## config.mk

```make
export PLATFORM = ihp-sg13g2
export DESIGN_NAME = uart_loader_flat
export DESIGN_NICKNAME = d
export VERILOG_FILES = /design/src/rtl/uart_loader_pkg.sv /design/src/rtl/uart_loader_if.sv /design/src/rtl/uart_loader_rx.sv /design/src/rtl/uart_loader.sv /design/src/flat_wrapper.sv
export SDC_FILE = /design/constraint.sdc
export NUM_CORES = 1
export LEC_CHECK = 0
export BUFFER_PORTS_ARGS = -buffer_cell sg13g2_buf_1
export CAP_MARGIN = 20
export CORE_MARGIN = 20
export CORE_UTILIZATION = 59
export CTS_CLUSTER_DIAMETER = 120
export DETAILED_ROUTE_END_ITERATION = 8
export PLACE_DENSITY_LB_ADDON = 0.2
export RECOVER_POWER = 100
export SLEW_MARGIN = 10
export SYNTH_ARGS = -nofsm -noshare
export SYNTH_HDL_FRONTEND = slang
export SYNTH_HIERARCHICAL = 1
export SYNTH_SLANG_ARGS = --single-unit
```

## constraint.sdc

```tcl
create_clock -name clk -period 2.2 [get_ports clk]
set_input_delay 0.44 -clock clk [delete_from_list [all_inputs] [get_ports clk]]
set_output_delay 0.44 -clock clk [all_outputs]
set_load 0.01 [all_outputs]
```

## src/rtl/uart_loader_pkg.sv

```systemverilog
// Shared types and constants for the UART boot loader: loader and receiver
// state encodings, the frame sync byte and the instruction word size.
package uart_loader_pkg;

  typedef enum logic [2:0] {
    SYNC,
    LEN_LO,
    LEN_HI,
    DATA,
    CSUM,
    DONE,
    ERROR
  } loader_state_t;

  typedef enum logic [1:0] {
    RX_IDLE,
    RX_START,
    RX_BITS,
    RX_STOP
  } rx_state_t;

  localparam logic [7:0] SYNC_BYTE  = 8'hA5;
  localparam int         WORD_BYTES = 4;

endpackage

```

## src/rtl/uart_loader_if.sv

```systemverilog
// Loader-to-CPU bundle: instruction memory write port plus core hold/status.
// mem_we is a one-cycle strobe with no back-pressure; the memory accepts every write.
interface uart_loader_if #(
    parameter int ADDR_WIDTH = 10
);
    logic                  mem_we;
    logic [ADDR_WIDTH-1:0] mem_addr;
    logic [31:0]           mem_wdata;
    logic                  cpu_hold;
    logic                  load_done;
    logic                  load_error;

    modport master (
        output mem_we, mem_addr, mem_wdata, cpu_hold, load_done, load_error
    );

    modport slave (
        input mem_we, mem_addr, mem_wdata, cpu_hold, load_done, load_error
    );
endinterface

```

## src/rtl/uart_loader_rx.sv

```systemverilog
// 8N1 UART receiver (module uart_rx): two-flop synchronizer, start-glitch
// rejection at the half-bit point, mid-bit sampling, one-cycle byte_valid pulse.
module uart_rx
    import uart_loader_pkg::*;
#(
    parameter int CLKS_PER_BIT = 434
) (
    input  logic       clk,
    input  logic       rst_n,
    input  logic       rx,
    output logic [7:0] byte_data,
    output logic       byte_valid,
    output logic       frame_err,
    output rx_state_t  dbg_state
);
    localparam int            CW        = $clog2(CLKS_PER_BIT + 1);
    localparam logic [CW-1:0] HALF_LAST = CW'(CLKS_PER_BIT / 2 - 1);
    localparam logic [CW-1:0] FULL_LAST = CW'(CLKS_PER_BIT - 1);

    logic          meta_q, sync_q, prev_q;
    rx_state_t     state_q, state_d;
    logic [CW-1:0] cnt_q, cnt_d;
    logic [2:0]    bit_q, bit_d;
    logic [7:0]    shift_q, shift_d;
    logic          valid_q, valid_d;
    logic          ferr_q, ferr_d;

    always_ff @(posedge clk or negedge rst_n) begin
        if (!rst_n) begin
            meta_q  <= 1'b1;
            sync_q  <= 1'b1;
            prev_q  <= 1'b1;
            state_q <= RX_IDLE;
            cnt_q   <= '0;
            bit_q   <= '0;
            shift_q <= '0;
            valid_q <= 1'b0;
            ferr_q  <= 1'b0;
        end else begin
            meta_q  <= rx;
            sync_q  <= meta_q;
            prev_q  <= sync_q;
            state_q <= state_d;
            cnt_q   <= cnt_d;
            bit_q   <= bit_d;
            shift_q <= shift_d;
            valid_q <= valid_d;
            ferr_q  <= ferr_d;
        end
    end

    always_comb begin
        state_d = state_q;
        cnt_d   = cnt_q + CW'(1);
        bit_d   = bit_q;
        shift_d = shift_q;
        valid_d = 1'b0;
        ferr_d  = 1'b0;
        case (state_q)
            RX_IDLE: begin
                cnt_d = '0;
                if (prev_q && !sync_q) state_d = RX_START;
            end
            RX_START: begin
                // A start bit that is high again at its midpoint was a glitch.
                if (cnt_q == HALF_LAST) begin
                    cnt_d   = '0;
                    bit_d   = '0;
                    state_d = sync_q ? RX_IDLE : RX_BITS;
                end
            end
            RX_BITS: begin
                if (cnt_q == FULL_LAST) begin
                    cnt_d   = '0;
                    shift_d = {sync_q, shift_q[7:1]};
                    if (bit_q == 3'd7) state_d = RX_STOP;
                    else               bit_d   = bit_q + 3'd1;
                end
            end
            RX_STOP: begin
                if (cnt_q == FULL_LAST) begin
                    cnt_d   = '0;
                    valid_d = 1'b1;
                    ferr_d  = !sync_q;
                    state_d = RX_IDLE;
                end
            end
            default: state_d = RX_IDLE;
        endcase
    end

    assign byte_data  = shift_q;
    assign byte_valid = valid_q;
    assign frame_err  = ferr_q;
    assign dbg_state  = state_q;

endmodule

```

## src/rtl/uart_loader.sv

```systemverilog
// UART boot loader: parses A5/len/data[/csum] frames and writes instruction memory.
// UART_LOADER_CHECKSUM_EN enables the trailing checksum byte and its CSUM state.
module uart_loader
    import uart_loader_pkg::*;
#(
    parameter int CLK_FREQ_HZ = 50_000_000,
    parameter int BAUD        = 115_200,
    parameter int ADDR_WIDTH  = 10
) (
    input  logic          clk,
    input  logic          rst_n,
    input  logic          rx,
    uart_loader_if.master bus,
    output loader_state_t dbg_state,
    output rx_state_t     dbg_rx_state
);
    localparam int          CLKS_PER_BIT = CLK_FREQ_HZ / BAUD;
    localparam logic [16:0] MAX_WORDS    = 17'(2 ** ADDR_WIDTH);
    localparam int          LW           = $clog2(WORD_BYTES);
    localparam int          AW_BITS      = 8 * (WORD_BYTES - 1);
`ifdef UART_LOADER_CHECKSUM_EN
    localparam loader_state_t END_STATE = CSUM;
`else
    localparam loader_state_t END_STATE = DONE;
`endif

    logic [7:0] byte_data;
    logic       byte_valid, frame_err;

    uart_rx #(.CLKS_PER_BIT(CLKS_PER_BIT)) u_rx (
        .clk       (clk),
        .rst_n     (rst_n),
        .rx        (rx),
        .byte_data (byte_data),
        .byte_valid(byte_valid),
        .frame_err (frame_err),
        .dbg_state (dbg_rx_state)
    );

    loader_state_t         state_q, state_d;
    logic [15:0]           len_q, len_d, widx_q, widx_d, n_words;
    logic [LW-1:0]         lane_q, lane_d;
    logic [AW_BITS-1:0]    word_q, word_d;
    logic                  mem_we_q, mem_we_d;
    logic [ADDR_WIDTH-1:0] mem_addr_q, mem_addr_d;
    logic [31:0]           mem_wdata_q, mem_wdata_d;
    logic                  cpu_hold_q, cpu_hold_d;
    logic                  load_done_q, load_done_d;
    logic                  load_error_q, load_error_d;

    assign n_words = {byte_data, len_q[7:0]};

`ifdef UART_LOADER_CHECKSUM_EN
    logic [7:0] csum_q, csum_d;

    // Restarted on every byte outside a frame, so it is zero when A5 opens one.
    always_comb begin
        csum_d = csum_q;
        if (byte_valid) begin
            if (state_q inside {SYNC, DONE, ERROR})        csum_d = '0;
            else if (state_q inside {LEN_LO, LEN_HI, DATA}) csum_d = csum_q + byte_data;
        end
    end

    always_ff @(posedge clk or negedge rst_n) begin
        if (!rst_n) csum_q <= '0;
        else        csum_q <= csum_d;
    end
`endif

    always_ff @(posedge clk or negedge rst_n) begin
        if (!rst_n) begin
            state_q      <= SYNC;
            len_q        <= '0;
            widx_q       <= '0;
            lane_q       <= '0;
            word_q       <= '0;
            mem_we_q     <= 1'b0;
            mem_addr_q   <= '0;
            mem_wdata_q  <= '0;
            cpu_hold_q   <= 1'b1;
            load_done_q  <= 1'b0;
            load_error_q <= 1'b0;
        end else begin
            state_q      <= state_d;
            len_q        <= len_d;
            widx_q       <= widx_d;
            lane_q       <= lane_d;
            word_q       <= word_d;
            mem_we_q     <= mem_we_d;
            mem_addr_q   <= mem_addr_d;
            mem_wdata_q  <= mem_wdata_d;
            cpu_hold_q   <= cpu_hold_d;
            load_done_q  <= load_done_d;
            load_error_q <= load_error_d;
        end
    end

    always_comb begin
        state_d     = state_q;
        len_d       = len_q;
        widx_d      = widx_q;
        lane_d      = lane_q;
        word_d      = word_q;
        mem_we_d    = 1'b0;
        mem_addr_d  = mem_addr_q;
        mem_wdata_d = mem_wdata_q;
        if (byte_valid) begin
            case (state_q)
                SYNC, DONE, ERROR: begin
                    if (!frame_err && byte_data == SYNC_BYTE) state_d = LEN_LO;
                end
                LEN_LO: begin
                    len_d   = {8'h00, byte_data};
                    state_d = frame_err ? ERROR : LEN_HI;
                end
                LEN_HI: begin
                    len_d  = n_words;
                    widx_d = '0;
                    lane_d = '0;
                    if (frame_err || ({1'b0, n_words} > MAX_WORDS)) state_d = ERROR;
                    else if (n_words == 16'd0)                      state_d = END_STATE;
                    else                                            state_d = DATA;
                end
                DATA: begin
                    if (frame_err) begin
                        state_d = ERROR;
                    end else if (lane_q == LW'(WORD_BYTES - 1)) begin
                        mem_we_d    = 1'b1;
                        mem_addr_d  = widx_q[ADDR_WIDTH-1:0];
                        mem_wdata_d = {byte_data, word_q};
                        widx_d      = widx_q + 16'd1;
                        lane_d      = '0;
                        if (widx_q == len_q - 16'd1) state_d = END_STATE;
                    end else begin
                        word_d = {byte_data, word_q[AW_BITS-1:8]};
                        lane_d = lane_q + LW'(1);
                    end
                end
`ifdef UART_LOADER_CHECKSUM_EN
                CSUM: begin
                    state_d = (!frame_err && byte_data == csum_q) ? DONE : ERROR;
                end
`endif
                default: state_d = SYNC;
            endcase
        end
        // Status flags are pure functions of the state being entered.
        load_done_d  = (state_d == DONE);
        cpu_hold_d   = (state_d != DONE);
        load_error_d = (state_d == ERROR);
    end

    assign bus.mem_we     = mem_we_q;
    assign bus.mem_addr   = mem_addr_q;
    assign bus.mem_wdata  = mem_wdata_q;
    assign bus.cpu_hold   = cpu_hold_q;
    assign bus.load_done  = load_done_q;
    assign bus.load_error = load_error_q;
    assign dbg_state      = state_q;

endmodule

```

## src/flat_wrapper.sv

```systemverilog
// flat-port wrapper written by rule: the top's interface ports become plain ports
module uart_loader_flat import uart_loader_pkg::*;
#(
    parameter int CLK_FREQ_HZ = 50_000_000,
    parameter int BAUD        = 115_200,
    parameter int ADDR_WIDTH  = 10
)
  (clk, rst_n, rx, dbg_state, dbg_rx_state, bus_mem_we, bus_mem_addr, bus_mem_wdata, bus_cpu_hold, bus_load_done, bus_load_error);
  uart_loader_if #(.ADDR_WIDTH(ADDR_WIDTH)) bus_i ();
  input  logic clk;
  input  logic rst_n;
  input  logic rx;
  output loader_state_t dbg_state;
  output rx_state_t dbg_rx_state;
  output wire logic [$bits(bus_i.mem_we)-1:0] bus_mem_we;
  output wire logic [$bits(bus_i.mem_addr)-1:0] bus_mem_addr;
  output wire logic [$bits(bus_i.mem_wdata)-1:0] bus_mem_wdata;
  output wire logic [$bits(bus_i.cpu_hold)-1:0] bus_cpu_hold;
  output wire logic [$bits(bus_i.load_done)-1:0] bus_load_done;
  output wire logic [$bits(bus_i.load_error)-1:0] bus_load_error;
  assign bus_mem_we = bus_i.mem_we;
  assign bus_mem_addr = bus_i.mem_addr;
  assign bus_mem_wdata = bus_i.mem_wdata;
  assign bus_cpu_hold = bus_i.cpu_hold;
  assign bus_load_done = bus_i.load_done;
  assign bus_load_error = bus_i.load_error;
  uart_loader #(.CLK_FREQ_HZ(CLK_FREQ_HZ), .BAUD(BAUD), .ADDR_WIDTH(ADDR_WIDTH)) u_core (.clk(clk), .rst_n(rst_n), .rx(rx), .bus(bus_i), .dbg_state(dbg_state), .dbg_rx_state(dbg_rx_state));
endmodule
```

# Word-level counts from Yosys, hierarchy flattened

Index checks and enable logic that the tools add are counted.

Add/subtract/negate cells: 5
$lt $le $gt $ge: 1
Equal/unequal tests: 25
Mux-type cells: 38
Reduce and logical (&&, ||, !) cells: 22
Bitwise logic cells: 3

Operators by type and width:

| cell                    | count |
|---|---|
| $pmux W16 S2            | 2 |
| $mux W3                 | 11 |
| $mux W16                | 2 |
| $pmux W9 S3             | 1 |
| $mux W9                 | 2 |
| $add A16 B1 Y16 const B | 1 |
| $eq A16 B16 Y1          | 1 |
| $gt A16 B11 Y1 const B  | 1 |
| $logic_not A16 Y1       | 1 |
| $mux W2                 | 8 |
| $reduce_and A4 Y1       | 4 |
| $sub A16 B1 Y16 const B | 1 |
| $eq A3 B3 Y1 const B    | 5 |
| $ne A2 B2 Y1 const B    | 7 |
| $pmux W3 S4             | 1 |
| $add A9 B1 Y9 const B   | 1 |
| $eq A9 B8 Y1 const B    | 1 |
| $eq A9 B9 Y1 const B    | 1 |
| $eq A8 B8 Y1 const B    | 1 |
| $mux W1                 | 8 |
| $pmux W2 S4             | 1 |
| $eq A2 B2 Y1 const B    | 3 |
| $eq A3 B2 Y1 const B    | 2 |
| $pmux W3 S2             | 1 |
| other kinds (19)        | 27 |

Input port bits: 3
Output and inout port bits: 51
Flip-flop bits (word level): 134

# Longest topological paths before layout

Gate-level depths: netlist of the first run.

Depth in word-level cells: 8
Depth in mapped cells: 12
Mapped depth without buffers: 7

# Hierarchy

The synthesis of the first run kept the hierarchy.

Modules (own cells, without submodules):

| module      | area an instance (sq um) | cells an instance | instances |
|---|---|---|---|
| uart_loader | 9532.4                   | 460               | 1 |
| uart_rx     | 2180.8                   | 107               | 1 |

# Worst setup path after synthesis of the first run

No wires, ideal clock.

Path type: reg2reg
Start point: register, netlist name u_core/u_rx/byte_data[4]
End point: register u_core.word_q[18]
Setup time: 122 ps
Cell stages (with the launch flop): 12
Clock period less this slack: 1622 ps
Data arrival time: 1500 ps
Buffers on the path: 4
Data required time: 2078 ps
Setup slack: 578 ps
Path through: dfrbpq_1 > or4_1 > buf_4 > nor4_2 > a22oi_1 > and3_2 > or2_1 > buf_2 > nor3_2 > buf_4 > buf_8 > mux2_1

RTL lines:

| item                 | line              | text |
|---|---|---|
| to (signal assigned) | uart_loader.sv:89 | `word_q <= word_d;` |
| to (decl)            | uart_loader.sv:43 | `logic [AW_BITS-1:0] word_q, word_d;` |

==> impl_metrics.env, run 1 <==
export IMPL_post_cts_setup_buffer_count=0
export IMPL_slew_headroom_pct=82.9
export IMPL_synthXorXnorAreaFrac_pct=4.34
export IMPL_start_util_pct=61.2
export IMPL_grt_max_degree=17
export IMPL_clk_latency_ns=0.37
export IMPL_cp_arrival_ns=2.30
export IMPL_muxShareOfSynthArea_pct=13.2
export IMPL_rsz0062_at_grt="false"
export IMPL_synth_cell_types=37
export IMPL_holdPathStages=0
export IMPL_rrSetupSlack_ns=0.14
export IMPL_drc_errors=0
export IMPL_cp_required_ns=2.44
export IMPL_min_delay_start="u_core/u_rx/meta_q"
export IMPL_place_area_sq_um=12000
export IMPL_yosys_area_share_simple_pct=15.8
export IMPL_fin_worst_skew_ns=0.00750
export IMPL_cts_sink_count=134
export IMPL_outcome="finished, violations left"
export IMPL_antenna_found_initial=0
export IMPL_cts_max_path_buffers=3
export IMPL_syn_num_nets=570
export IMPL_synth_seq_area_share_pct=56.0
export IMPL_drv_slew=0
export IMPL_die_area_sq_um=32700
export IMPL_regArea_sq_um=6560
export IMPL_grtUsageTotal_pct=8.03
export IMPL_synth_compound_area_share_pct=4.75
export IMPL_cts_buffers=49
export IMPL_hold_buffers=0
export IMPL_tap_cells=0
export IMPL_r2r_end="u_core/word_q[2]"
export IMPL_drv_fanout=1
export IMPL_critPathSlowestCell="or4_1"
export IMPL_max_stage_delay_ns=0.30
export IMPL_start_kind="flip-flop"
export IMPL_clkTransAtPathRegs_ns=0.02
export IMPL_ys_warn_count=5
export IMPL_hp_class="reg -> reg"
export IMPL_final_hold_viol_count=0
export IMPL_final_net_count=685
export IMPL_r2r_start="u_core/u_rx/byte_data[6]"
export IMPL_vias_per_cell=6.60
export IMPL_synth_comb_area_leader="simple AND/OR/NAND/NOR gates"
export IMPL_n_fill_cell=809
export IMPL_path_max_fanout=8
export IMPL_drv_cap=0
export IMPL_cts_root_buffer_cell="buf_8"
export IMPL_drive_gt1_share_pct=9.04
export IMPL_place_gp_congestion=0.512
export IMPL_vias=4530
export IMPL_num_rows=36
export IMPL_synth_cells=567
export IMPL_grt_overflow=0
export IMPL_post_drt_wl_per_cell_um=27.9
export IMPL_path_cells="or4_1, nor4_2, a22oi_1, and3_2, or2_1, nor3_2, buf_1, mux2_1"
export IMPL_power_mw=6.41
export IMPL_setup_viol=0
export IMPL_worstSetupEndpointType="flip-flop"
export IMPL_fp_dieW_um=181
export IMPL_r2r_cells=8
export IMPL_multi_input_area_sq_um=4430
export IMPL_fin_crit_ns=2.06
export IMPL_syn2layout_area_growth_pct=14.9
export IMPL_ys_flop_type="dfrbpq_1"
export IMPL_fmax_mhz=486
export IMPL_antenna_cells=0
export IMPL_min_period_over_period_pct=93.4
export IMPL_hold_path_endpoint="u_core/u_rx/sync_q"
export IMPL_grt_pass1_wl_um=30900
export IMPL_vdd_drop_max_uv=2580
export IMPL_core_area_sq_um=19100
export IMPL_setup_ws_ns=0.144
export IMPL_ant_nets=0
export IMPL_p_leak_nw=458
export IMPL_port_buffers=53
export IMPL_postLayoutCellArea_sq_um=13500
export IMPL_cts_max_level=5
export IMPL_violations="fanout limit"
export IMPL_finalSetupTns_ns=0
export IMPL_cts_tree="done"
export IMPL_syn_area_sq_um=11700
export IMPL_path_class="reg -> reg"
export IMPL_synth_avg_cell_area_sq_um=20.7
export IMPL_ys_seq_elements=134
export IMPL_p_per_area_nw_per_um2=476
export IMPL_dp_final_hpwl_um=13700
export IMPL_ctsResizeCount=0
export IMPL_dr_pass1_iters=5
export IMPL_place_worst_setup_slack_ns=0.213
export IMPL_worstMarginPinSlew_ns=0.429
export IMPL_io_pin_count=54
export IMPL_first_global_vias=4611
export IMPL_fp_dieH_um=181
export IMPL_first_iter_violations=242
export IMPL_routed_wl_um=19100
-- kinds of logic after synthesis --
logic type,after synthesis
buf+inv,70
flops,134
mux,85
compound gates,51
xor+xnor,35
simple gates,192
-- metal layers --
layer | up-vias | wire, um | track usage (%)
Metal1 | 2327 | - | -
Metal2 | 2099 | 10500 | 21.2
Metal3 | 102 | 8160 | 12.0
Metal4 | 2 | 508 | 0
Metal5 | - | 4 | 0
-- cell usage in the layout, fill, tap and decap left out, types with 15 or more instances in the layout --
cell type	count
buf_16	16
nor3_1	18
xor2_1	18
buf_1	105
xnor2_1	17
dfrbpq_1	134
nand4_1	15
nor2_1	49
buf_8	33
nand2_1	24
inv_1	34
nand3_1	16
mux2_1	84
-- how the worst max path moves through the flow --
| stage | start | endpoint | cells after the start |
|---|---|---|---|
| 2_1_floorplan | u_core/u_rx/byte_data[4] | u_core/word_q[18] | 11 |
| 3_3_place_gp | u_core/u_rx/byte_data[4] | u_core/word_q[5] | 8 |
| 3_5_place_dp | u_core/u_rx/byte_data[6] | u_core/word_q[13] | 8 |
| 4_1_cts | u_core/u_rx/byte_data[6] | u_core/bus.mem_wdata[8] | 8 |
| 5_1_grt | u_core/u_rx/byte_data[4] | u_core/bus.mem_wdata[8] | 8 |
| 6_report | u_core/u_rx/byte_data[6] | u_core/word_q[2] | 8 |
-- registers in the layout (all words and copies together), names as in the netlist, 8 cells and up --
signal,cells
u_core/widx_q,16
u_core/word_q,24
u_core/bus.mem_wdata,32
u_core/len_q,16
u_core/bus.mem_addr,10
u_core/u_rx/cnt_q,9
u_core/u_rx/byte_data,8
-- synth_stat cells, types with 3 or more instances --
cell	n	area share, %
a21o_1	4	0.43
dfrbpq_1	134	56
buf_1	16	0.99
xor2_1	18	2.2
or2_1	4	0.31
nand3_1	16	1.2
or4_1	4	0.50
buf_8	9	1.8
nand2b_1	8	0.62
buf_4	10	1.2
xnor2_1	17	2.1
nor2_1	49	3.0
nor3_1	17	1.3
nand3b_1	3	0.33
nand4_1	15	1.4
inv_1	28	1.3
buf_2	7	0.54
mux2_1	84	13
a21oi_1	9	0.70
and2_1	6	0.46
or3_1	7	0.76
nor2b_1	13	1.0
o21ai_1	14	1.1
and4_1	4	0.50
a221oi_1	8	0.99
nor4_1	7	0.65
nor4_2	6	1.1
nand2_1	24	1.5
nor3_2	3	0.42
a22oi_1	14	1.3
-- cell type report --
| cell class | count | share of cell area (%) |
|---|---|---|
| flip-flops and latches | 134 | 48.8 |
| multi-input cells | 363 | 32.9 |
| clock buffers | 49 | 11.2 |
| repair buffers | 106 | 5.73 |
| inverters | 28 | 1.13 |
| clock inverters | 6 | 0.243 |
-- through the flow --
stage / instances / hold WS [ns] / utilization (%)
CTS: 686 / 0.188 / 70.5
finish: 686 / 0.196 / 70.3
global route: 686 / 0.196 / 70.3
detailed placement: 631 / 0.187 / 62.5
global placement: 631 / 0.191 / 62.5
floorplan: 567 / 0.184 / -
-- critical path, delay by kind of cell, from the launching register on --
kind            cells  cell delay [ns]
mux                 1             0.21
flops               1             0.24
buf+inv             1             0.27
simple gates        5             1.12
compound gates      1             0.09
-- report_power, final --
part / internal, mW / switching (mW)
clock network: 2.16 / 0.878
registers: 3.31 / 0.00611
logic: 0.0146 / 0.0423
total: 5.48 / 0.926
Note: power is estimated with default switching activity, not from simulation.
==> run 2, diff against run 1 <==
- CORE_UTILIZATION: 59 -> 57
==> run 2 against run 1 <==
The run still ends with fanout limit unresolved; power shrank 0.17%; cell area grew 0.26%; via count shrank 0.77%; critical path depth is the same; die area increased by 2.7%; setup slack worse by 0.031 ns; first-iteration DRC count rose by 19%; critical endpoint is now u_core/word_q[13].
==> impl_metrics.env, run 2 (synthesized netlist as in run 1, its figures left out) <==
export IMPL_routed_wl_um=18900
export IMPL_grtUsageTotal_pct=7.71
export IMPL_worstMarginPinSlew_ns=0.422
export IMPL_fmax_mhz=479
export IMPL_cts_buffers=49
export IMPL_ctsResizeCount=0
export IMPL_drc_errors=0
export IMPL_post_drt_wl_per_cell_um=27.5
export IMPL_syn2layout_area_growth_pct=15.2
export IMPL_fp_dieW_um=183
export IMPL_largest_reg_flops=32
export IMPL_vias=4495
export IMPL_grt_pass1_wl_um=30300
export IMPL_place_gp_congestion=0.501
export IMPL_antenna_found_initial=0
export IMPL_drive_gt1_share_pct=9.48
export IMPL_path_class="reg -> reg"
export IMPL_vias_per_cell=6.55
export IMPL_finalSetupTns_ns=0
export IMPL_num_rows=37
export IMPL_die_area_sq_um=33600
export IMPL_cts_sink_count=134
export IMPL_rsz0062_at_grt="false"
export IMPL_hp_class="in -> reg"
export IMPL_core_area_sq_um=20000
export IMPL_cts_tree="done"
export IMPL_dp_final_hpwl_um=13700
export IMPL_dr_pass1_iters=4
export IMPL_post_cts_setup_buffer_count=0
export IMPL_final_cell_mix="dfrbpq_1, buf_1, mux2_1"
export IMPL_setup_viol=0
export IMPL_p_per_area_nw_per_um2=474
export IMPL_vdd_drop_max_uv=5860
export IMPL_clk_latency_ns=0.36
export IMPL_cp_top_family="simple AND/OR/NAND/NOR gates"
export IMPL_hold_buffers=0
export IMPL_cts_max_level=5
export IMPL_clkTransAtPathRegs_ns=0.03
export IMPL_start_util_pct=58.6
export IMPL_worstSetupEndpointType="flip-flop"
export IMPL_grt_max_degree=17
export IMPL_slew_headroom_pct=83.2
export IMPL_max_stage_delay_ns=0.31
export IMPL_first_iter_violations=287
export IMPL_drv_cap=0
export IMPL_cts_max_path_buffers=3
export IMPL_path_max_fanout=8
export IMPL_path_cells="or4_1, nor4_2, a22oi_1, and3_2, or2_1, nor3_2, buf_1, mux2_1"
export IMPL_cts_root_buffer_cell="buf_8"
export IMPL_cp_arrival_ns=2.33
export IMPL_min_period_over_period_pct=94.9
export IMPL_grt_overflow=0
export IMPL_final_cells=686
export IMPL_dp_cells=631
export IMPL_fin_worst_skew_ns=0.0119
export IMPL_io_pin_count=54
export IMPL_path_buf_inv=1
export IMPL_fp_dieH_um=183
export IMPL_drv_slew=0
export IMPL_fin_util_pct=67.4
export IMPL_antenna_cells=0
export IMPL_layout_commonest_cell="dfrbpq_1"
export IMPL_tap_cells=0
export IMPL_drv_fanout=1
export IMPL_first_global_vias=4593
export IMPL_fin_crit_ns=2.09
export IMPL_critPathSlowestCell="or4_1"
export IMPL_violations="fanout limit"
export IMPL_ant_nets=0
export IMPL_port_buffers=53
export IMPL_outcome="finished, violations left"
export IMPL_final_hold_viol_count=0
export IMPL_p_leak_nw=504
export IMPL_final_net_count=685
export IMPL_start_kind="flip-flop"
export IMPL_cp_required_ns=2.44
run 2: cell count changes in the layout (fill, tap and decap cells not counted):
cell	before	now
and4_1	4	5
and4_2	1	0
buf_1	105	101
buf_2	1	3
buf_8	33	35
run 2: worst paths after layout:
kind	to	slack (ns)	depth (start not counted)	startpoint
worst max-delay path	u_core/word_q[13]	0.11	8	u_core/u_rx/byte_data[4]
worst min-delay path	u_core/u_rx/meta_q	0.18	2	rx
worst max register to register	u_core/word_q[13]	0.11	8	u_core/u_rx/byte_data[4]
worst min register to register	u_core/u_rx/sync_q	0.20	0	u_core/u_rx/meta_q
max in group asynchronous	u_core/bus.mem_wdata[4]	1.14	4	rst_n
min in group asynchronous	u_core/u_rx/byte_valid	0.59	2	rst_n
run 2: layer usage:
| layer | global-route usage [%] | routed length [um] |
|---|---|---|
| Metal5 | 0 | 4 |
| Metal2 | 19.6 | 10000 |
| Metal3 | 12.1 | 8420 |
| Metal4 | 0.0134 | 427 |
run 2: metrics by stage:
| step | area [sq um] | hold WS, ns | power [mW] | setup WS [ns] |
|---|---|---|---|---|
| floorplan | 11700 | 0.184 | 3.35 | 0.578 |
| global placement | 12000 | 0.188 | 3.39 | 0.245 |
| detailed placement | 12000 | 0.188 | 3.40 | 0.133 |
| CTS | 13600 | 0.162 | 6.43 | 0.154 |
| global route | 13500 | 0.176 | 6.55 | 0.0187 |
| finish | 13500 | 0.182 | 6.40 | 0.113 |
run 2: area by class of cell:
type,instances,area (sq um)
inverters,28,152
repair buffers,106,807
multi-input cells,363,4430
clock buffers,49,1500
fillers,907,6520
clock inverters,6,32.7
flip-flops and latches,134,6560
run 2: worst register-to-register path, delay by kind of cell, from the launching register on:
kind / cells / stage delay, ns
flip-flops: 1 / 0.23
buffers and inverters: 1 / 0.27
AO/OA/AOI/OAI: 1 / 0.12
AND/OR/NAND/NOR: 5 / 1.15
multiplexers: 1 / 0.21
run 2: power breakdown:
group / total, mW / internal [mW] / switching (mW)
clock: 3.03 / 2.16 / 0.868
sequential: 3.31 / 3.31 / 0.00575
combinational: 0.0569 / 0.0146 / 0.0422
total: 6.40 / 5.48 / 0.916
==> run 3, diff against run 2 <==
- CELL_PAD_IN_SITES_DETAIL_PLACEMENT: default -> 0
- CELL_PAD_IN_SITES_GLOBAL_PLACEMENT: default -> 1
- CORE_UTILIZATION: 57 -> 50
==> run 3 against run 2 <==
The flow still finishes with violations (fanout limit); critical endpoint is now u_core/word_q[12]; clock power hardly changed; wire length down 1.1%; clock skew fell by 0.0020 ns; sequential power about the same; sequential cell count unchanged; maximum frequency is 3.6% higher; largest power group unchanged; cell area increased by 0.12%; global-route usage down 0.62 points.
==> impl_metrics.env, run 3 (synthesized netlist as in run 1, its figures left out) <==
export IMPL_max_stage_delay_ns=0.31
export IMPL_path_class="reg -> reg"
export IMPL_rrSetupSlack_ns=0.19
export IMPL_vias=4327
export IMPL_rsz0062_at_grt="false"
export IMPL_p_sw_share_pct=14.2
export IMPL_r2r_cells=9
export IMPL_cp_arrival_ns=2.26
export IMPL_hp_class="in -> reg"
export IMPL_cp_required_ns=2.44
export IMPL_critPathSlowestCell="or4_1"
export IMPL_core_area_sq_um=22500
export IMPL_final_hold_viol_count=0
export IMPL_num_rows=39
export IMPL_final_net_count=689
export IMPL_switching_power_uw=910
export IMPL_dr_wl_metal4_um=385
export IMPL_drv_fanout=1
export IMPL_cts_tree="done"
export IMPL_drc_errors=0
export IMPL_violations="fanout limit"
export IMPL_clkPwrFrac_pct=47.3
export IMPL_crit_end="u_core/word_q[12]"
export IMPL_worstSetupEndpointType="flip-flop"
export IMPL_hold_buffers=0
export IMPL_crit_start="u_core/u_rx/byte_data[4]"
export IMPL_setup_viol=0
export IMPL_routed_wl_um=18600
export IMPL_start_kind="flip-flop"
export IMPL_r2r_end="u_core/word_q[12]"
export IMPL_vias_per_cell=6.27
export IMPL_port_buffers=53
export IMPL_routed_top_layer="Metal4"
export IMPL_p_per_area_nw_per_um2=473
export IMPL_place_area_sq_um=12000
export IMPL_start_util_pct=52.1
export IMPL_drive_gt1_share_pct=8.84
export IMPL_io_pin_count=54
export IMPL_fp_dieH_um=193
export IMPL_clkTransAtPathRegs_ns=0.02
export IMPL_layout_commonest_cell="dfrbpq_1"
export IMPL_ctsResizeCount=0
export IMPL_syn2layout_area_growth_pct=15.3
export IMPL_place_gp_congestion=0.481
export IMPL_p_int_mw=5.48
export IMPL_finalSetupTns_ns=0
export IMPL_wl_metal3_um=8660
export IMPL_first_global_vias=4609
export IMPL_seqPwrFrac_pct=51.8
export IMPL_first_iter_violations=158
export IMPL_fmax_mhz=497
export IMPL_path_max_fanout=8
export IMPL_min_delay_start="rx"
export IMPL_cts_max_level=5
export IMPL_largest_reg_flops=32
export IMPL_die_area_sq_um=37300
export IMPL_dp_final_hpwl_um=13700
export IMPL_min_period_over_period_pct=91.5
export IMPL_drv_cap=0
export IMPL_slew_headroom_pct=83.2
export IMPL_n_fill_cell=1127
export IMPL_antenna_cells=0
export IMPL_worstMarginPinSlew_ns=0.422
export IMPL_cts_buffers=49
export IMPL_outcome="finished, violations left"
export IMPL_fp_dieW_um=193
export IMPL_cts_root_buffer_cell="buf_8"
export IMPL_wl_metal2_um=9600
export IMPL_post_drt_wl_per_cell_um=27.0
export IMPL_postLayoutCellArea_sq_um=13500
export IMPL_grt_pass1_wl_um=30300
export IMPL_path_cells="or4_1, nor4_2, a22oi_1, and3_2, or2_1, nor3_1, buf_8, buf_1, mux2_1"
export IMPL_fin_worst_skew_ns=0.00984
export IMPL_grt_max_degree=17
export IMPL_cts_sink_count=134
export IMPL_post_cts_setup_buffer_count=0
export IMPL_final_cell_mix="dfrbpq_1, buf_1, mux2_1"
export IMPL_power_mw=6.39
export IMPL_r2r_start="u_core/u_rx/byte_data[4]"
export IMPL_vdd_drop_max_uv=3460
export IMPL_clk_latency_ns=0.37
export IMPL_ant_nets=0
export IMPL_dr_pass1_iters=4
export IMPL_grt_overflow=0
export IMPL_cts_max_path_buffers=3
export IMPL_drv_slew=0
export IMPL_power_share_combinational_pct=0.9
export IMPL_grtUsageTotal_pct=7.09
export IMPL_p_leak_nw=652
export IMPL_tap_cells=0
export IMPL_antenna_found_initial=0
export IMPL_fin_crit_ns=2.01
## run 3: cell types whose count changed in the layout (fill, tap and decap cells not counted)
cell	before	now
or2_2	1	0
buf_2	3	1
or2_1	4	5
nor3_1	18	19
nor3_2	2	1
buf_1	101	107
## run 3: worst max-delay path: cells and delay by family, from the launching register on
kind            cells  cell delay, ns
compound gates      1            0.09
buf+inv             2            0.35
flops               1            0.23
mux                 1            0.21
simple gates        5            1.01
## run 3: how the worst min path moves through the flow
| stage | to | slack, ns | cells after the start |
|---|---|---|---|
| 2_1_floorplan | u_core/u_rx/sync_q | 0.18 | 0 |
| 3_3_place_gp | u_core/u_rx/sync_q | 0.19 | 0 |
| 3_5_place_dp | u_core/u_rx/sync_q | 0.19 | 0 |
| 4_1_cts | u_core/u_rx/meta_q | 0.17 | 2 |
| 5_1_grt | u_core/u_rx/meta_q | 0.17 | 2 |
| 6_report | u_core/u_rx/meta_q | 0.18 | 2 |
## run 3: cell type report
type / instances / area (sq um) / area share [%]
clock buffers: 49 / 1500 / 11.1
clock inverters: 6 / 32.7 / 0.242
inverters: 28 / 152 / 1.13
multi-input cells: 363 / 4420 / 32.7
flip-flops and latches: 134 / 6560 / 48.6
repair buffers: 110 / 833 / 6.17
## run 3: metal layers
layer   vias up  track usage, %
Metal5        -               0
Metal4        0               0
Metal3       58            11.6
Metal2     1934            17.3
Metal1     2335               -
## run 3: power groups by stage
stage               combinational, mW  clock, mW  sequential, mW
finish                         0.0572       3.02            3.31
global route                   0.0648       3.18            3.31
CTS                            0.0603       3.06            3.31
detailed placement             0.0598          0            3.34
global placement               0.0586          0            3.34
floorplan                      0.0111          0            3.34
## run 3: through the flow
stage               utilization [%]  std cells  setup WS [ns]  hold slack, ns
finish                         60.0        690          0.186           0.183
global placement               53.4        635          0.315           0.187
floorplan                         -        567          0.578           0.184
detailed placement             53.4        635          0.251           0.187
CTS                            60.3        690          0.247           0.170
global route                   60.0        690         0.0621           0.168
